**config.mk**
```make
export PLATFORM = asap7
export DESIGN_NAME = param_fifo
export DESIGN_NICKNAME = d
export VERILOG_FILES = /design/src/rtl/param_fifo_pkg.sv /design/src/rtl/param_fifo_ctrl.sv /design/src/rtl/param_fifo.sv
export SDC_FILE = /design/constraint.sdc
export NUM_CORES = 1
export LEC_CHECK = 0
export BUFFER_PORTS_ARGS = -buffer_cell BUFx2_ASAP7_75t_R
export CAP_MARGIN = 20
export CORE_MARGIN = 1
export CORE_UTILIZATION = 50
export CORNER = TC
export CTS_CLUSTER_SIZE = 25
export DETAILED_ROUTE_END_ITERATION = 6
export HOLD_SLACK_MARGIN = 8.0
export PLACE_DENSITY = 0.7
export SLEW_MARGIN = 20
export SYNTH_ARGS = -nofsm -noshare
export SYNTH_HDL_FRONTEND = slang
export SYNTH_SLANG_ARGS = --single-unit
```
**constraint.sdc**
```tcl
# times in ps, capacitances in fF
create_clock -name clk_i -period 402 [get_ports clk_i]
set_input_delay 40.2 -clock clk_i [delete_from_list [all_inputs] [get_ports clk_i]]
set_output_delay 40.2 -clock clk_i [all_outputs]
set_load 0.5 [all_outputs]
```
**src/rtl/param_fifo_pkg.sv**
```systemverilog
// Shared defaults and types for the param_fifo block.
package param_fifo_pkg;

   localparam int unsigned DefDataW = 8;
   localparam int unsigned DefAddrW = 4;
   localparam int unsigned DefAfLvl = (2 ** DefAddrW) - 2;
   localparam int unsigned DefAeLvl = 2;

   typedef struct packed {
      logic overflow;
      logic underflow;
   } err_flags_t;

endpackage

```
**src/rtl/param_fifo_ctrl.sv**
```systemverilog
// Pointer, occupancy, flag decode and acceptance logic for param_fifo.
// Sticky error flags exist only when PARAM_FIFO_ERR_EN is defined.
module param_fifo_ctrl
   import param_fifo_pkg::*;
#(
   parameter int unsigned ADDR_W = DefAddrW,
   parameter int unsigned AF_LVL = DefAfLvl,
   parameter int unsigned AE_LVL = DefAeLvl
) (
   input  logic              clk_i,
   input  logic              rst_ni,
   input  logic              push_i,
   input  logic              pop_i,
   input  logic              clear_err_i,
   output logic              wr_en_o,
   output logic [ADDR_W-1:0] wr_ptr_o,
   output logic [ADDR_W-1:0] rd_ptr_o,
   output logic [ADDR_W:0]   count_o,
   output logic              empty_o,
   output logic              full_o,
   output logic              almost_full_o,
   output logic              almost_empty_o,
   output logic              overflow_o,
   output logic              underflow_o
);

   localparam logic [ADDR_W:0]   DepthC  = (ADDR_W + 1)'(2 ** ADDR_W);
   localparam logic [ADDR_W:0]   AfLvlC  = (ADDR_W + 1)'(AF_LVL);
   localparam logic [ADDR_W:0]   AeLvlC  = (ADDR_W + 1)'(AE_LVL);
   localparam logic [ADDR_W:0]   CntOneC = (ADDR_W + 1)'(1);
   localparam logic [ADDR_W-1:0] PtrOneC = ADDR_W'(1);

   logic [ADDR_W-1:0] wr_ptr_q, wr_ptr_d;
   logic [ADDR_W-1:0] rd_ptr_q, rd_ptr_d;
   logic [ADDR_W:0]   count_q, count_d;
   logic              empty, full;
   logic              push_acc, pop_acc;

   assign empty = (count_q == '0);
   assign full  = (count_q == DepthC);

   // A pop frees a slot in the same cycle, so a full FIFO still takes a push alongside it.
   assign push_acc = push_i & (~full | pop_i);
   assign pop_acc  = pop_i & ~empty;

   always_comb begin
      wr_ptr_d = wr_ptr_q;
      rd_ptr_d = rd_ptr_q;
      count_d  = count_q;
      if (push_acc) begin
         wr_ptr_d = wr_ptr_q + PtrOneC;
      end
      if (pop_acc) begin
         rd_ptr_d = rd_ptr_q + PtrOneC;
      end
      unique case ({push_acc, pop_acc})
         2'b10:   count_d = count_q + CntOneC;
         2'b01:   count_d = count_q - CntOneC;
         default: count_d = count_q;
      endcase
   end

   always_ff @(posedge clk_i or negedge rst_ni) begin
      if (!rst_ni) begin
         wr_ptr_q <= '0;
         rd_ptr_q <= '0;
         count_q  <= '0;
      end else begin
         wr_ptr_q <= wr_ptr_d;
         rd_ptr_q <= rd_ptr_d;
         count_q  <= count_d;
      end
   end

   assign wr_en_o        = push_acc;
   assign wr_ptr_o       = wr_ptr_q;
   assign rd_ptr_o       = rd_ptr_q;
   assign count_o        = count_q;
   assign empty_o        = empty;
   assign full_o         = full;
   assign almost_full_o  = (count_q >= AfLvlC);
   assign almost_empty_o = (count_q <= AeLvlC);

`ifdef PARAM_FIFO_ERR_EN
   err_flags_t err_q, err_d;

   // Set is applied after clear so a same-cycle set wins.
   always_comb begin
      err_d = err_q;
      if (clear_err_i) begin
         err_d = '0;
      end
      if (push_i && full && !pop_i) begin
         err_d.overflow = 1'b1;
      end
      if (pop_i && empty) begin
         err_d.underflow = 1'b1;
      end
   end

   always_ff @(posedge clk_i or negedge rst_ni) begin
      if (!rst_ni) begin
         err_q <= '0;
      end else begin
         err_q <= err_d;
      end
   end

   assign overflow_o  = err_q.overflow;
   assign underflow_o = err_q.underflow;
`else
   logic unused_clear_err;
   assign unused_clear_err = clear_err_i;
   assign overflow_o       = 1'b0;
   assign underflow_o      = 1'b0;
`endif

endmodule

```
**src/rtl/param_fifo.sv**
```systemverilog
// Parameterised first-word-fall-through FIFO with occupancy flags.
// Define PARAM_FIFO_ERR_EN to enable the sticky overflow/underflow flags.
module param_fifo
   import param_fifo_pkg::*;
#(
   parameter int unsigned DATA_W = DefDataW,
   parameter int unsigned ADDR_W = DefAddrW,
   parameter int unsigned AF_LVL = (2 ** ADDR_W) - 2,
   parameter int unsigned AE_LVL = DefAeLvl
) (
   input  logic              clk_i,
   input  logic              rst_ni,
   input  logic              push_i,
   input  logic [DATA_W-1:0] push_data_i,
   input  logic              pop_i,
   output logic [DATA_W-1:0] pop_data_o,
   output logic              empty_o,
   output logic              full_o,
   output logic              almost_full_o,
   output logic              almost_empty_o,
   output logic [ADDR_W:0]   count_o,
   output logic              overflow_o,
   output logic              underflow_o,
   input  logic              clear_err_i
);

   localparam int unsigned Depth = 2 ** ADDR_W;

   logic [DATA_W-1:0] mem_q [Depth];
   logic              wr_en;
   logic [ADDR_W-1:0] wr_ptr, rd_ptr;

   param_fifo_ctrl #(
      .ADDR_W (ADDR_W),
      .AF_LVL (AF_LVL),
      .AE_LVL (AE_LVL)
   ) u_ctrl (
      .clk_i          (clk_i),
      .rst_ni         (rst_ni),
      .push_i         (push_i),
      .pop_i          (pop_i),
      .clear_err_i    (clear_err_i),
      .wr_en_o        (wr_en),
      .wr_ptr_o       (wr_ptr),
      .rd_ptr_o       (rd_ptr),
      .count_o        (count_o),
      .empty_o        (empty_o),
      .full_o         (full_o),
      .almost_full_o  (almost_full_o),
      .almost_empty_o (almost_empty_o),
      .overflow_o     (overflow_o),
      .underflow_o    (underflow_o)
   );

   // Storage has no reset; stale words are unreachable once the pointers clear.
   always_ff @(posedge clk_i) begin
      if (wr_en) begin
         mem_q[wr_ptr] <= push_data_i;
      end
   end

   assign pop_data_o = mem_q[rd_ptr];

endmodule

```
**asap7_excerpts/config.mk**
```make
# Some lines of asap7/config.mk
# The design's config.mk overrides what is set with ?=.
export DONT_USE_CELLS          = *x1p*_ASAP7* *xp*_ASAP7*
export DONT_USE_CELLS          += SDF* ICG*
export PLACE_DENSITY ?= 0.60
export MIN_ROUTING_LAYER       ?= M2
export MIN_CLK_ROUTING_LAYER   ?= M4
export MAX_ROUTING_LAYER       ?= M7
```
**asap7_excerpts/tech.lef**
```lef
# Some lines of asap7/lef/asap7_tech_1x_201209.lef
LAYER M2
  TYPE ROUTING ;
  DIRECTION HORIZONTAL ;
  WIDTH 0.018 ;
  PITCH 0.045 0.036 ;
END M2
LAYER M3
  TYPE ROUTING ;
  DIRECTION VERTICAL ;
  PITCH 0.036 ;
  WIDTH 0.018 ;
END M3
LAYER M4
  TYPE ROUTING ;
  DIRECTION HORIZONTAL ;
  PITCH 0.048 ;
  WIDTH 0.024 ;
END M4
LAYER M5
  TYPE ROUTING ;
  DIRECTION VERTICAL ;
  PITCH 0.048 ;
  WIDTH 0.024 ;
END M5
LAYER M6
  TYPE ROUTING ;
  DIRECTION HORIZONTAL ;
  PITCH 0.064 ;
  WIDTH 0.032 ;
END M6
LAYER M7
  TYPE ROUTING ;
  DIRECTION VERTICAL ;
  PITCH 0.064 ;
  WIDTH 0.032 ;
  TYPE ROUTING ;
  DIRECTION VERTICAL ;
END M7
# Some lines of asap7/lef/asap7sc7p5t_28_R_1x_220121a.lef
SITE asap7sc7p5t
  CLASS CORE ;
  SIZE 0.054 BY 0.270 ;
END asap7sc7p5t
```
**asap7_excerpts/setRC.tcl**
```tcl
# Some lines of asap7/setRC.tcl
# Resistance in kohm and capacitance in fF, per um of wire. Final timing uses extracted values instead.
set_layer_rc -layer M2 -resistance 4.62311E-02 -capacitance 1.84542E-01
set_layer_rc -layer M3 -resistance 3.63251E-02 -capacitance 1.53955E-01
set_layer_rc -layer M4 -resistance 2.03083E-02 -capacitance 1.89434E-01
set_layer_rc -layer M5 -resistance 1.93005E-02 -capacitance 1.71593E-01
set_layer_rc -layer M6 -resistance 1.18619E-02 -capacitance 1.76146E-01
set_layer_rc -layer M7 -resistance 1.25311E-02 -capacitance 1.47030E-01
set_wire_rc -signal -resistance 3.23151E-02 -capacitance 1.73323E-01
set_wire_rc -clock -resistance 5.13971E-02 -capacitance 1.44549E-01
```
**asap7_excerpts/cells.lib**
```liberty
/* An excerpt, not the whole library; the values are those that the flow read. It holds, for a
   selection of cell families, the type with the most total area after synthesis of the first run.
   Some cells of the worst setup path after synthesis of the first run are included. Some of that
   path's arcs have their delay table, with only the index points near the path's slews and loads.
   Of an arc's conditions, only those that set its delay on the path are kept. The other tables are
   samples, cut to their first index points. All files have the units and conditions of the first.
   Other cells, attributes and tables are omitted. */
/* asap7/lib/NLDM/asap7sc7p5t_AO_RVT_TT_nldm_211120.lib.gz */
library (asap7sc7p5t_AO_RVT_TT_nldm_211120) {
  delay_model : table_lookup;
  capacitive_load_unit (1,ff);
  leakage_power_unit : "1pW";
  time_unit : "1ps";
  voltage_unit : "1V";
  input_threshold_pct_fall : 50;
  input_threshold_pct_rise : 50;
  nom_temperature : 25;
  nom_voltage : 0.7;
  output_threshold_pct_fall : 50;
  output_threshold_pct_rise : 50;
  slew_lower_threshold_pct_fall : 10;
  slew_lower_threshold_pct_rise : 10;
  slew_upper_threshold_pct_fall : 90;
  slew_upper_threshold_pct_rise : 90;
  operating_conditions (PVT_0P7V_25C) {
    process : 1;
    temperature : 25;
    voltage : 0.7;
  }
  power_lut_template (power_template_7x7_x1) {
    variable_1 : input_transition_time;
    variable_2 : total_output_net_capacitance;
  }
  cell (AO21x1_ASAP7_75t_R) {
    area : 0.08748;
    leakage_power () {
      value : 121.333;
    }
    pin (Y) {
      direction : output;
      function : "(A1 * A2) + (B)";
      internal_power () {
        related_pin : "B";
        when : "(!A1 * !A2)";
        rise_power (power_template_7x7_x1) {
          index_1 ("5, 10");
          index_2 ("0.72, 1.44");
          values ( \
            "0.101072, 0.105126", \
            "0.096912, 0.100737" \
          );
        }
      }
    }
    pin (A1) {
      direction : input;
      capacitance : 0.556025;
      rise_capacitance : 0.556025;
      fall_capacitance : 0.547479;
    }
    pin (A2) {
      direction : input;
      capacitance : 0.57002;
      rise_capacitance : 0.57002;
      fall_capacitance : 0.56961;
    }
    pin (B) {
      direction : input;
      capacitance : 0.570737;
      rise_capacitance : 0.56451;
      fall_capacitance : 0.570737;
    }
  }
}
/* asap7/lib/NLDM/asap7sc7p5t_SEQ_RVT_TT_nldm_220123.lib */
library (asap7sc7p5t_SEQ_RVT_TT_nldm_220123) {
  lu_table_template (delay_template_7x7) {
    variable_1 : input_net_transition;
    variable_2 : total_output_net_capacitance;
  }
  power_lut_template (passive_power_template_7x1) {
    variable_1 : input_transition_time;
  }
  cell (DFFASRHQNx1_ASAP7_75t_R) {
    area : 0.37908;
    pin (QN) {
      direction : output;
      function : "IQN";
      timing () {
        related_pin : "CLK";
        timing_sense : non_unate;
        timing_type : rising_edge;
        cell_fall (delay_template_7x7) {
          index_1 ("5, 10");
          index_2 ("5.76, 11.52");
          values ( \
            "80.6453, 102.26", \
            "82.3745, 103.994" \
          );
        }
      }
    }
    pin (CLK) {
      direction : input;
      capacitance : 0.462899;
      rise_capacitance : 0.462899;
      fall_capacitance : 0.461096;
    }
    pin (D) {
      direction : input;
      capacitance : 0.561679;
      rise_capacitance : 0.561679;
      fall_capacitance : 0.558755;
    }
    pin (RESETN) {
      direction : input;
      capacitance : 0.73979;
      rise_capacitance : 0.73979;
      fall_capacitance : 0.737324;
    }
    pin (SETN) {
      direction : input;
      capacitance : 1.07945;
      rise_capacitance : 1.07724;
      fall_capacitance : 1.07945;
    }
    ff (IQN,IQNN) {
      clear : "!SETN";
      clocked_on : "CLK";
      next_state : "!D";
      preset : "!RESETN";
    }
  }
  cell (DFFHQNx1_ASAP7_75t_R) {
    area : 0.2916;
    leakage_power () {
      value : 229.737;
    }
    pin (QN) {
      direction : output;
      function : "IQN";
    }
    pin (CLK) {
      direction : input;
      capacitance : 0.474736;
      rise_capacitance : 0.474467;
      fall_capacitance : 0.474736;
      internal_power () {
        when : "(!D * !QN)";
        fall_power (passive_power_template_7x1) {
          index_1 ("5, 10");
          values ( \
            "0.573837, 0.570405" \
          );
        }
      }
    }
    pin (D) {
      direction : input;
      capacitance : 0.558822;
      rise_capacitance : 0.558822;
      fall_capacitance : 0.555706;
    }
    ff (IQN,IQNN) {
      clocked_on : "CLK";
      next_state : "!D";
    }
  }
}
/* asap7/lib/NLDM/asap7sc7p5t_SIMPLE_RVT_TT_nldm_211120.lib.gz */
library (asap7sc7p5t_SIMPLE_RVT_TT_nldm_211120) {
  lu_table_template (delay_template_7x7_x1) {
    variable_1 : input_net_transition;
    variable_2 : total_output_net_capacitance;
  }
  cell (AND3x1_ASAP7_75t_R) {
    area : 0.08748;
    leakage_power () {
      value : 100.76;
    }
    pin (Y) {
      direction : output;
      function : "(A * B * C)";
    }
    pin (A) {
      direction : input;
      capacitance : 0.589755;
      rise_capacitance : 0.589102;
      fall_capacitance : 0.589755;
    }
    pin (B) {
      direction : input;
      capacitance : 0.553015;
      rise_capacitance : 0.553015;
      fall_capacitance : 0.541101;
    }
    pin (C) {
      direction : input;
      capacitance : 0.55229;
      rise_capacitance : 0.55229;
      fall_capacitance : 0.539277;
    }
  }
  cell (AND4x1_ASAP7_75t_R) {
    area : 0.10206;
    pin (Y) {
      direction : output;
      function : "(A * B * C * D)";
      timing () {
        related_pin : "B";
        timing_sense : positive_unate;
        timing_type : combinational;
        cell_rise (delay_template_7x7_x1) {
          index_1 ("20, 40, 80");
          index_2 ("0.72, 1.44");
          values ( \
            "31.2459, 35.3909", \
            "35.6354, 39.8292", \
            "42.0412, 46.3338" \
          );
        }
      }
    }
    pin (A) {
      direction : input;
      capacitance : 0.59462;
      rise_capacitance : 0.593463;
      fall_capacitance : 0.59462;
    }
    pin (B) {
      direction : input;
      capacitance : 0.552521;
      rise_capacitance : 0.552521;
      fall_capacitance : 0.541169;
    }
    pin (C) {
      direction : input;
      capacitance : 0.549304;
      rise_capacitance : 0.549304;
      fall_capacitance : 0.53609;
    }
    pin (D) {
      direction : input;
      capacitance : 0.567779;
      rise_capacitance : 0.567779;
      fall_capacitance : 0.554802;
    }
  }
  cell (NAND2x1_ASAP7_75t_R) {
    area : 0.08748;
    leakage_power () {
      value : 91.2355;
    }
    pin (Y) {
      direction : output;
      function : "(!A) + (!B)";
    }
    pin (A) {
      direction : input;
      capacitance : 0.990183;
      rise_capacitance : 0.990183;
      fall_capacitance : 0.953971;
    }
    pin (B) {
      direction : input;
      capacitance : 0.990331;
      rise_capacitance : 0.988843;
      fall_capacitance : 0.990331;
    }
  }
  cell (OR3x1_ASAP7_75t_R) {
    area : 0.08748;
    pin (Y) {
      direction : output;
      function : "(A) + (B) + (C)";
      timing () {
        related_pin : "C";
        timing_sense : positive_unate;
        timing_type : combinational;
        cell_fall (delay_template_7x7_x1) {
          index_1 ("10, 20, 40");
          index_2 ("0.72, 1.44");
          values ( \
            "29.074, 32.6708", \
            "31.1625, 34.7543", \
            "34.8504, 38.4776" \
          );
        }
      }
    }
    pin (A) {
      direction : input;
      capacitance : 0.591509;
      rise_capacitance : 0.591509;
      fall_capacitance : 0.589412;
    }
    pin (B) {
      direction : input;
      capacitance : 0.553062;
      rise_capacitance : 0.541743;
      fall_capacitance : 0.553062;
    }
    pin (C) {
      direction : input;
      capacitance : 0.553348;
      rise_capacitance : 0.540973;
      fall_capacitance : 0.553348;
    }
  }
  cell (XNOR2x2_ASAP7_75t_R) {
    area : 0.16038;
    pin (Y) {
      direction : output;
      function : "(A * B) + (!A * !B)";
      timing () {
        related_pin : "B";
        timing_sense : negative_unate;
        timing_type : combinational;
        when : "!A";
        cell_rise (delay_template_7x7_x1) {
          index_1 ("10, 20");
          index_2 ("1.44, 2.88");
          values ( \
            "29.7374, 33.0178", \
            "32.7222, 36.0274" \
          );
        }
      }
    }
    pin (A) {
      direction : input;
      capacitance : 0.972655;
      rise_capacitance : 0.968393;
      fall_capacitance : 0.972655;
    }
    pin (B) {
      direction : input;
      capacitance : 0.940348;
      rise_capacitance : 0.940348;
      fall_capacitance : 0.83577;
    }
  }
}
```
=== Use of the excerpt's cells after synthesis of the first run ===
{| class="wikitable"
|+ Instances and area
! cell !! count !! total area (µm²)
|-
| DFFHQNx1 || 128 || 37.325
|-
| AO21x1 || 99 || 8.661
|-
| NAND2x1 || 83 || 7.261
|-
| AND3x1 || 76 || 6.648
|-
| DFFASRHQNx1 || 13 || 4.928
|-
| XNOR2x2 || 8 || 1.283
|-
| OR3x1 || 11 || 0.962
|-
| AND4x1 || 2 || 0.204
|-
| other types (27) || 365 || 33.344
|-
| total || 785 || 100.617
|}

=== Worst setup path after synthesis of the first run, arc by arc ===
Ideal clock, no wire load.

* Kind: reg-to-reg
* Launch clock arrival: 0.0 ps

{| class="wikitable"
|+ Arcs
! cell !! arc !! edges !! slew at the input (ps) !! output load (fF) !! cell delay (ps) !! output arrival (ps)
|-
| DFFASRHQNx1 || CLK -> QN || rise -> fall || 0.0 || 6.28 || 80.8 || 80.8
|-
| AND5x2 || C -> Y || fall -> fall || 59.6 || 1.57 || 44.1 || 124.9
|-
| OR3x1 || C -> Y || fall -> fall || 11.8 || 0.63 || 29.0 || 153.9
|-
| BUFx3 || A -> Y || fall -> fall || 11.4 || 4.36 || 23.0 || 176.9
|-
| FAx1 || CI -> CON || fall -> rise || 14.5 || 2.63 || 36.7 || 213.6
|-
| AND4x1 || B -> Y || rise -> rise || 71.3 || 1.02 || 42.4 || 256.0
|-
| NOR2x1 || B -> Y || rise -> fall || 18.4 || 0.84 || 11.7 || 267.7
|-
| XNOR2x2 || B -> Y || fall -> rise || 14.8 || 0.56 || 29.2 || 296.9
|}

* Data arrival time: 296.9 ps
* Required time: 383.1 ps
* Setup slack: 86.2 ps

==> flow_results.org, run 1 <==
** STA
- On the final layout, the worst clock skew is 6.08 ps.
- Fmax :: 2560 MHz
- Pins Over Slew Limit :: 0
- Setup violations remaining at the end of the flow were counted as 0.
- Setup Total Neg Slack :: 0 ps
- The smallest clock period supported by the final layout is computed as 390 ps.
- In this run the tightest slew margin relative to its limit is 48.1%.
- Slew at the pin closest to its max-slew limit :: 166 ps
- Period utilization :: 97.1%
- RSZ-0062 raised after global routing :: true
- The final hold violation count came to 0.

** Global routing
- Via count of the first global-routing pass :: 6273
- First-pass GRT wire length :: 3.11 mm
- Largest net degree at the start of global routing :: 32
- Global routing used 9.31% of the available tracks across all layers.
- Aggregate global routing overflow :: 0

** Floorplan
- Die Height :: 16.2 µm
- The die covers 262 µm².
- For this configuration, the core starts out at a cell density of 50.7%.
- 32 I/O pins were placed.
- In this run the core area contains 52 standard-cell rows.
- The die is 16.2 µm wide.
- CORE AREA :: 199 µm²

** Clock network
- For the worst-skew pair, the clock arrives at the later sink with an insertion delay of 84 ps.
- No sink is reached through more buffers than the 2 on the longest clock path.
- Max H-tree Level :: 4
- Num CTS Buffers :: 17
- TritonCTS clock tree :: done
- Clock slew at reported path FFs :: 15 ps
- Number of clock sinks :: 141
- CTS Root Buffer Type :: BUFx4

** Worst setup path
- Reg2Reg Setup Slack :: 50 ps
- On the critical path, the stage with the largest delay is an instance of DFFASRHQNx1.
- The endpoint identified for the worst register-to-register timing path is mem_q[1][1].
- The startpoint identified for the worst register-to-register timing path is u_ctrl.count_o[3].
- Data on the critical path is required at its endpoint by 362 ps.
- Among the stages of the critical path, the cell type that occurs most often is BUFx3.
- The worst register-to-register path has a depth of 6.
- Along the worst path, the maximum fanout reaches 11.
- Crit path DAT :: 350 ps
- The critical path is of the flop to primary output type.
- Startpoint type of the worst setup path :: flop
- Ordered list of cells on the worst path :: BUFx3 -> BUFx6f -> BUFx16f -> BUFx3 -> NAND2x1 -> OA211x2 -> OR4x1 -> AND3x1 -> BUFx2
- On the worst path, the slowest cell contributes a delay of 54 ps.
- Critical Path End Type :: primary output

** Synthesis
- Synthesis inferred 141 register bits.
- Of the total synthesized cell area, the portion taken by AND, OR, NAND and NOR gates is 23.5%.
- Complex-gate fraction of the synthesized area :: 23.0%
- In the synthesized netlist the async set-or-reset flop fraction comes to 9.22%.
- The biggest area contributor in the post-synthesis netlist is DFFHQNx1.
- After Yosys synthesis, full adders, half adders and majority gates account for 0.203% of the synthesized area.
- The synthesized netlist contains 35 unique library cells.
- Sequential area share after synthesis :: 42.0%
- For this run, the number of Yosys warnings is 1.
- In this run the cell area of the synthesized design comes to 101 µm².
- In the synthesized netlist the dominant register cell turns out to be DFFHQNx1.
- Average cell area after synthesis :: 0.128 µm²
- Area contributors post-synth :: DFFHQNx1 (37%), AO21x1 (8.6%), NAND2x1 (7.2%)
- Synth Instances :: 785
- Summed over its instances, the top area cell type makes up 37.1% of the synthesized netlist area.
- Of the total synthesized cell area, the portion taken by XOR and XNOR cells is 1.61%.
- After synthesis, the largest family of logic cells by area is simple AND/OR/NAND/NOR gates.

** Finish
- Fraction of final layout cells sized beyond drive strength 1 :: 31.7%
- Compared with the post-synthesis result, the final layout area differs by 10.1%.
- The number of antenna diodes in the final layout is 0.
- In the final design database the tool counted 845 nets.
- The finished layout holds 947 standard cells, fillers aside.
- With fillers left out, the area of the finished cells amounts to 111 µm².
- The library cells used most frequently in the layout, excluding fill and tap cells, are DFFHQNx1 (128), AO21x1 (99), NAND2x1 (83).
- Most common library cell in the layout ignoring fill and taps :: DFFHQNx1

** Routing
- Detailed-router iteration count before antenna repair :: 4
- Routed wire length :: 2.06 mm
- Antenna-violating nets left :: 0
- Detailed Route Iter0 Violations :: 189
- In the routed layout, each cell is associated on average with a via count of 7.31.
- DRC violations left :: 0
- Number of vias in the routed layout :: 6919
- Dividing the detail-routed wire length by the instance count gives 2.18 µm.

** Place
- The placed instances occupy a cell area of 102 µm².
- Counting tap cells, the placed design contains a total of 882 instances.
- After legalization and detailed placement, the total HPWL measured 1.24 mm.
- At the end of routability-driven placement, the weighted congestion stood at 0.545.
- Number of buffer cells added on primary ports :: 28

** Pwr
- Leakage power figure :: 92.3 nW
- Power spread over the standard cell area amounts to 22600 nW/µm².
- Largest vdd supply drop :: 0.00563 V

** Run status
- Outcome :: finished clean

** Min path
- The worst hold path begins at pop_i.
- In this run the worst hold path is classified as input port to flop.
- The worst hold path passes through 4 cells.
- Hold EP :: u_ctrl.count_o[1]

** Run
- Max-Cap Viols :: 0
[final cells by class]
| type | instances | area, µm² |
|---|---|---|
| flip-flops and latches | 141 | 42.3 |
| clock inverters | 4 | 0.321 |
| tie cells | 15 | 0.656 |
| fillers | 977 | 87.8 |
| multi-input cells | 502 | 48.7 |
| repair buffers | 76 | 7.87 |
| inverters | 78 | 3.43 |
| well taps | 104 | 3.03 |
| clock buffers | 27 | 4.49 |
[cells in the mapped netlist, types with 2 or more instances]
master and count:
AND3x1 76, BUFx12f 6, OR4x1 5, NAND2x2 3
BUFx6f 5, BUFx2 36, NAND2x1 83, XNOR2x2 8
OA21x2 35, BUFx3 15, DFFASRHQNx1 13, DFFHQNx1 128
AO21x2 46, OA33x2 2, AND2x2 7, NOR2x1 59
AND2x4 4, OR2x2 2, INVx1 78, AND4x1 2
AO21x1 99, NAND3x1 3, OAI21x1 3, OA211x2 46
OR3x1 11
[per-stage QoR]
step           hold WS, ps  setup slack [ps]  util (%)  power, mW
5_1_grt               14.0             0.671      55.8       2.58
3_3_place_gp          47.1              57.2      51.2       2.00
6_report              14.9              11.8      55.8       2.50
2_1_floorplan         19.0              86.2         -       1.90
3_5_place_dp          48.0              48.6      51.2       2.01
4_1_cts               12.6             0.657      54.8       2.44
[where the power goes]
group	internal (mW)	switching, mW
sequential	0.792	0.134
combinational	0.653	0.542
clock	0.222	0.158
total	1.67	0.834
[kinds of logic after synthesis]
kind of cell    after synthesis
xor+xnor                     10
flops                       141
other cells                   2
fa+ha+maj                     1
buf+inv                     140
compound gates              232
simple gates                259
[critical path, delay by kind of cell (launching register included)]
family                 cells  cell delay, ps
AO/OA/AOI/OAI              1              36
buffers and inverters      5             107
flip-flops                 1              54
AND/OR/NAND/NOR            3              65
[what timing repair did]
action                                  in CTS  in global routing
resized for setup                            1                  7
hold endpoints to repair                    52                  0
hold buffers                                13                  0
pin swaps                                    0                  1
cloned                                       4                  2
endpoints found under the setup margin       6                  8
setup buffers                                4                 11
[routing by layer]
metal / vias to the layer above / track usage [%] / wire length, µm
M7: - / 0 / 0
M6: 0 / 0 / 0
M5: 0 / 1.49 / 17
M4: 26 / 2.58 / 225
M3: 438 / 19.4 / 1040
M2: 3764 / 21.7 / 782
M1: 2691 / - / -
[sequential cells by signal (all words and copies together), names as in the netlist]
name,flops
mem_q,128
u_ctrl.wr_ptr_o,4
u_ctrl.rd_ptr_o,4
u_ctrl.count_o,5
[how the worst max path moves through the flow]
| stage | slack [ps] | to | start | depth (start not counted) |
|---|---|---|---|---|
| after floorplan | 86 | u_ctrl.count_o[2] | u_ctrl.count_o[1] | 7 |
| after global placement | 57 | mem_q[5][1] | u_ctrl.count_o[3] | 6 |
| after detailed placement | 49 | mem_q[1][1] | u_ctrl.count_o[3] | 6 |
| after CTS | 0.7 | pop_data_o[5] | u_ctrl.rd_ptr_o[2] | 6 |
| after global routing | 0.7 | pop_data_o[6] | u_ctrl.rd_ptr_o[0] | 9 |
| final | 12 | pop_data_o[6] | u_ctrl.rd_ptr_o[0] | 9 |
Power figures use the tool's default switching activity.
==> inputs of run 2 (changes only) <==
Clock period 402 ps to 426 ps, I/O delays scaled along.
==> run 2 against run 1 <==
Net effect: non-clock buffer count decreased by 21; largest power group unchanged; via count decreased by 3.3%; sequential power decreased by 5.3%; largest cell class unchanged; critical path type unchanged.
==> flow_results.org, run 2 (synthesized netlist as in run 1, its figures left out) <==
** Run status
- The flow ran to the end, and the final reports show no timing, DRC or antenna violations.

** Clock network
- Max H-tree Level :: 4 (unchanged)
- The maximum count of clock buffers along a single path is 2 (unchanged).
- The number of clock sinks was 141 (unchanged).
- Clock insertion delay at the later pin of the skew report :: 84 ps (about the same)
- Num CTS Buffers :: 17 (unchanged)
- CTS Root Buffer Type :: BUFx4
- TritonCTS built the clock tree.
- Clock slew at reported path FFs :: 16 ps (about the same)

** Worst setup path
- The biggest cell delay along the critical path was 69 ps (+15 ps).
- Crit path DAT :: 372 ps (+22 ps)
- CP Buf/Inv Count :: 2 (-3)
- Critical Path End Type :: primary output
- Cell type of the slowest stage on the worst timing path :: DFFASRHQNx1
- The startpoint identified for the worst register-to-register timing path is u_ctrl.count_o[3].
- In this design, the critical path's most frequently occurring cell is AO21x1.
- Startpoint type of the worst setup path :: flop
- The worst setup path is of the flop to primary output kind.
- Walking the worst path, the cells encountered are BUFx12f -> NAND2x1 -> OA211x2 -> AO21x1 -> OA21x2 -> AO21x1 -> BUFx2.
- The required time reported for the critical path endpoint is 383 ps (+22 ps).
- Origin of the worst setup path :: u_ctrl.rd_ptr_o[0]
- Family with the most delay on the worst path :: compound AO/OA/AOI/OAI gates
- The maximum fanout along the worst path is 93 (+82).

** Place
- Total placed instance area :: 101 µm² (-0.54%)
- Number of buffer cells added on primary ports :: 28 (unchanged)
- The worst slack at placement is 55.7 ps (+7.11 ps).
- Number of placed instances, taps included :: 879 (-0.34%)
- HPWL after DPL :: 1.24 mm (+0.50%)
- The routability congestion estimate from global placement is 0.566 (+3.9%).

** Routing
- Per-cell via count in the routed design :: 7.22 (-1.2%)
- Antenna-violating nets left :: 0 (unchanged)
- Routed wire length :: 1.89 mm (-8.3%)
- Detailed Route Iter0 Violations :: 147 (-22%)
- The total via count after detailed routing was 6689 (-3.3%).
- DRC violations left :: 0 (unchanged)
- Detailed-router iteration count before antenna repair :: 4 (unchanged)
- The wire length per cell after detailed routing is 2.04 µm (-6.4%).

** STA
- Max Clock Skew :: 5.27 ps (-0.808 ps)
- Setup Total Neg Slack :: 0 ps (unchanged)
- Period utilization :: 97.3%
- The max-slew violation count came to 0 (unchanged).
- The setup violation total in the final timing report is 0 (unchanged).
- RSZ-0062 raised after global routing :: false
- For the finished layout, the period the worst path requires is 414 ps.
- The final hold violation count came to 0 (unchanged).
- The pin slew with the least headroom to its limit is 164 ps (-1.74 ps).
- The worst hold slack was 17.1 ps (+2.25 ps).
- The final worst slack came to 11.7 ps (-0.0993 ps).
- Worst rel slew slack :: 48.7% (+0.54 points)
- Fmax :: 2410 MHz

** Global routing
- The largest net degree at the start of global routing came to 94 (+190%).
- The total global-route track usage was 8.86% (-0.45 points).
- The first-pass GRT wire length is 3.00 mm (-3.4%).
- The via count of the first global-routing pass is 6227 (-0.73%).
- Aggregate global routing overflow :: 0 (unchanged)

** Min path
- Worst hold path type :: input port to flop
- The worst hold path begins at pop_i.

** Run
- The count of maximum capacitance violations is 0 (unchanged).

** Floorplan
- Effective utilization at floorplan :: 50.7% (unchanged)
- Std cell rows :: 52 (unchanged)
- The area of the die was 262 µm² (unchanged).
- The die span in y was 16.2 µm (unchanged).
- The core outline area is 199 µm² (unchanged).
- Number of top-level design ports :: 32 (unchanged)
- Width of the die :: 16.2 µm (unchanged)

** Finish
- Most common library cell in the layout ignoring fill and taps :: DFFHQNx1
- Ant diodes :: 0 (unchanged)
- Final std cells w/o fill :: 927 (-2.1%)
- Final design instance area without fill :: 109 µm² (-2.0%)
- The final-stage net count came to 824 (-2.5%).
- The area growth from synthesis to layout is 7.88%.
- Most frequent cells in the layout :: DFFHQNx1 (128), AO21x1 (99), NAND2x1 (83)
- Number of flip-flops in the largest register :: 128 (unchanged)
- Fraction of final layout cells sized beyond drive strength 1 :: 30.0% (-1.7 points)
- The post-layout utilization of the core came to 54.6% (-1.1 points).
- mem_q holds more flip-flops than any other register.

** Pwr
- Leakage power figure :: 89.4 nW (-3.1%)
- Areal power density over the cells :: 21500 nW/µm² (-4.8%)
- The overall power consumption came to 2.33 mW (-6.8%).
- Largest vdd supply drop :: 0.00524 V (-7.0%)
==> run 2: changes by cell type in the layout (fill, tap and decap cells not counted), sizes merged <==
cell	previous run	this run
BUF	103	82
INV	82	83
==> run 2: final cells by class <==
class | count | area [µm²]
timing repair buffer | 55 | 4.39
clock buffer | 27 | 5.72
fill | 1016 | 90.1
clock inverter | 5 | 0.394
inverter | 78 | 3.43
tap | 104 | 3.03
sequential | 141 | 42.3
multi-input combinational | 502 | 48.7
tie | 15 | 0.656
==> run 2: power by group <==
part	total [mW]	switching, mW	internal, mW
clock network	0.442	0.159	0.283
registers	0.877	0.130	0.747
logic	1.01	0.477	0.536
total	2.33	0.766	1.57
==> run 2: final timing paths <==
check,to,slack [ps],depth (start not counted)
min in group asynchronous,u_ctrl.count_o[2],23,5
hold / removal,u_ctrl.count_o[1],17,4
max in group asynchronous,u_ctrl.rd_ptr_o[2],377,5
hold reg to reg,mem_q[12][6],53,1
setup / recovery,pop_data_o[0],12,7
setup reg to reg,mem_q[9][3],51,6
==> run 2: tightest hold or removal path, delay by kind of cell <==
family | cells | cell delay [ps]
AND/OR/NAND/NOR | 2 | 32
AO/OA/AOI/OAI | 1 | 22
buffers and inverters | 1 | 18
==> run 2: repair_timing <==
item / 4_1_cts / 5_1_grt
gates resized for setup: 1 / 2
hold endpoints to repair: 30 / 11
pin swaps: 0 / 4
endpoints found under the setup margin: 6 / 6
hold buffers: 8 / 5
setup buffers: 2 / 1
==> run 2: layer usage <==
layer / vias up / wire (µm) / GRT usage [%]
M4: 25 / 168 / 2.53
M5: 0 / 18 / 1.46
M7: - / 0 / 0
M6: 0 / 0 / 0
M1: 2651 / - / -
M2: 3696 / 751 / 20.6
M3: 317 / 954 / 18.4
==> inputs of run 3 (changes only) <==
Settings changed: BUFFER_PORTS_ARGS -buffer_cell BUFx2_ASAP7_75t_R to -buffer_cell BUFx4_ASAP7_75t_R.
==> run 3 against run 2 <==
Net effect: largest power group unchanged; critical path depth grew 1; sequential share of layout area down 1.1 points; critical path type unchanged; clock skew up 1.5 ps; largest cell class unchanged; non-clock buffer count is 8 higher; worst hold slack better by 0.057 ps; die area stayed put.
==> flow_results.org, run 3 (synthesized netlist as in run 1, its figures left out) <==
** Routing
- The total via count after detailed routing is 6812 (+1.8%).
- Signal routing reaches up to M5.
- The count of routing violations after the opening detailed-route iteration was 217 (+48%).
- The number of search-and-repair iterations in the first detailed-routing pass is 4 (unchanged).
- The wire length reported by the detailed router is 1.94 mm (+2.3%).
- The number of nets with antenna violations after detailed routing is 0 (unchanged).
- The wire length per cell after detailed routing is 2.07 µm (+1.5%).
- The via density per instance was 7.29 (+0.97%).
- DRC violations left :: 0 (unchanged)
- The routed length on M2 came to 784 µm (+4.4%).
- The amount of wire on M3 after detailed routing came to 938 µm (-1.7%).
- M4 routed WL :: 189 µm (+13%)

** Clock network
- CTS Root Buffer Type :: BUFx4
- The maximum count of clock buffers along a single path came to 2 (unchanged).
- The number of levels in the clock H-tree came to 4 (unchanged).
- Clock insertion delay at the later pin of the skew report :: 86 ps (+2 ps)
- TritonCTS clock tree :: done
- The number of clock sinks was 141 (unchanged).
- Num CTS Buffers :: 17 (unchanged)
- Clock slew at reported path FFs :: 16 ps (about the same)

** Worst setup path
- In this run the critical register-to-register path is captured at mem_q[5][1].
- FF-to-FF Start :: u_ctrl.count_o[3]
- The depth of the worst register-to-register path was 6 (unchanged).
- The required time reported for the critical path endpoint came to 383 ps (about the same).
- Top fanout value on the critical path :: 45 (-52%)
- Reg2Reg Setup Slack :: 84 ps (+33 ps)
- The worst setup path is of the flop to primary output kind.
- The worst path buffer plus inverter count is 3 (+1).
- The data arrival time at the worst-slack endpoint is 377 ps (+5 ps).
- Family with the most delay on the worst path :: compound AO/OA/AOI/OAI gates
- Stage delay of the slowest cell on the critical path :: 59 ps (-10 ps)
- The worst setup path is launched from a flop.
- On the critical path, the stage with the largest delay is an instance of DFFASRHQNx1.
- Traced cell by cell, the critical path runs through BUFx6f -> BUFx6f -> NAND2x1 -> OA211x2 -> AO21x1 -> OA21x2 -> AO21x1 -> BUFx4.
- Critical Path End Type :: primary output

** STA
- Fmax :: 2390 MHz (-1.1%)
- Number of setup violations in the final report :: 0 (unchanged)
- The max-slew violation count was 0 (unchanged).
- Final period demand of the worst path :: 419 ps (+4.78 ps)
- Period utilization :: 98.4% (+1.1 points)
- Slew at the pin closest to its max-slew limit :: 167 ps (+2.92 ps)
- The setup total negative slack was 0 ps (unchanged).
- The worst hold slack was 17.2 ps (+0.0571 ps).
- Max Clock Skew :: 6.81 ps (+1.54 ps)
- The final hold violation count is 0 (unchanged).
- The final worst slack came to 6.90 ps (-4.78 ps).
- Worst rel slew slack :: 47.8% (-0.91 points)

** Pwr
- Areal power density over the cells :: 22200 nW/µm² (+3.2%)
- The leakage power is 94.8 nW (+6.1%).
- The worst vdd rail ir drop is 0.00607 V (+16%).

** Place
- Final weighted congestion in routability-driven placement :: 0.585 (+3.3%)
- Worst setup timing slack at the placement stage :: 88.3 ps (+32.5 ps)
- Total placed instance area :: 103 µm² (+1.4%)
- Number of placed instances, taps included :: 885 (+0.68%)
- The detailed placer's ending HPWL is 1.28 mm (+3.1%).
- Number of buffer cells added on primary ports :: 28 (unchanged)

** Finish
- Fraction of final layout cells sized beyond drive strength 1 :: 30.6% (+0.55 points)
- The number of antenna diodes was 0 (unchanged).
- Final design instance area without fill :: 112 µm² (+3.0%)
- The number of flip-flops under the largest register name came to 128 (unchanged).
- Most frequent cells in the layout :: DFFHQNx1 (128), AO21x1 (99), NAND2x1 (83)
- The final-stage net count came to 832 (+0.97%).
- Register ranked first by flip-flop count :: mem_q
- Most common library cell in the layout ignoring fill and taps :: DFFHQNx1
- The post-layout instance count excluding filler cells was 935 (+0.86%).
- Layout-stage area growth over the synthesis result :: 11.1%

** Floorplan
- Die Area :: 262 µm² (unchanged)
- Std cell rows :: 52 (unchanged)
- The core outline area was 199 µm² (unchanged).
- Width of the die :: 16.2 µm (unchanged)
- The die span in y is 16.2 µm (unchanged).
- The count of pins on the block boundary came to 32 (unchanged).
- Effective utilization at floorplan :: 50.7% (unchanged)

** Min path
- Worst hold path type :: input port to flop
- Hold EP :: mem_q[12][5]
- Worst min-delay path startpoint :: push_data_i[5]
- Hold path depth :: 3 (-1)

** Global routing
- The total global-route track usage came to 9.00% (+0.14 points).
- The largest net degree at the start of global routing is 53 (-44%).
- The first-pass GRT wire length came to 3.02 mm (+0.40%).
- The via count of the first global-routing pass was 6078 (-2.4%).
- Aggregate global routing overflow :: 0 (unchanged)

** Run status
- The run finished with clean final reports.

** Run
- Max-Cap Viols :: 0 (unchanged)
==> run 3: cell count changes in the layout (fill, tap and decap cells not counted), moves of 2 or more <==
cell    before  now
BUFx2       42   13
BUFx4        1   30
BUFx24       3    8
BUFx3       13   17
BUFx10      19   16
BUFx6f       0    3
INVx3        4    2
INVx6        0    2
==> run 3: per-stage QoR <==
step,total power [mW],util (%)
after floorplan,1.79,-
after global placement,1.91,51.6
after detailed placement,1.93,51.6
after CTS,2.46,56.0
after global routing,2.55,56.3
final,2.48,56.3
==> run 3: worst max-delay path by stage <==
| stage | start | end | cells after the start | slack (ps) |
|---|---|---|---|---|
| floorplan | u_ctrl.count_o[1] | u_ctrl.count_o[2] | 7 | 110 |
| global placement | u_ctrl.count_o[3] | mem_q[5][2] | 5 | 90 |
| detailed placement | u_ctrl.count_o[3] | mem_q[5][1] | 5 | 88 |
| CTS | u_ctrl.rd_ptr_o[1] | pop_data_o[5] | 6 | 3 |
| global route | u_ctrl.rd_ptr_o[0] | pop_data_o[1] | 8 | -2 |
| finish | u_ctrl.rd_ptr_o[0] | pop_data_o[0] | 8 | 7 |
==> run 3: repair_timing <==
| item | in CTS | in global routing |
|---|---|---|
| gates resized for setup | 0 | 3 |
| hold endpoints to repair | 75 | 4 |
| hold buffers | 12 | 1 |
| pin swaps | 0 | 0 |
| setup buffers | 2 | 2 |
| endpoints found under the setup margin | 2 | 6 |
| cloned | 0 | 1 |
==> run 3: where the power goes <==
group	leakage [nW]	switching, mW	total (mW)	internal, mW
Sequential	31.7	0.128	0.875	0.747
Combinational	51.5	0.488	1.07	0.580
Clock	11.6	0.167	0.536	0.369
Total	94.8	0.783	2.48	1.70
==> run 3: cell type report <==
class | instances | area (µm²)
inverter | 78 | 3.41
clock inverter | 4 | 0.379
multi-input combinational | 502 | 48.7
sequential | 141 | 42.3
clock buffer | 28 | 7.22
tie | 15 | 0.656
fill | 967 | 86.9
timing repair buffer | 63 | 6.07
tap | 104 | 3.03
==> run 3: tightest hold or removal path: cells and delay by family <==
kind | cells | cell delay, ps
buffers and inverters | 2 | 47
AOI/OAI and AO/OA | 1 | 25
==> run 3: routing by layer <==
| metal | vias up | track usage, % |
|---|---|---|
| M6 | 0 | 0 |
| M1 | 2667 | - |
| M7 | - | 0 |
| M2 | 3739 | 21.9 |
| M5 | 0 | 1.89 |
| M3 | 380 | 17.5 |
| M4 | 26 | 2.64 |
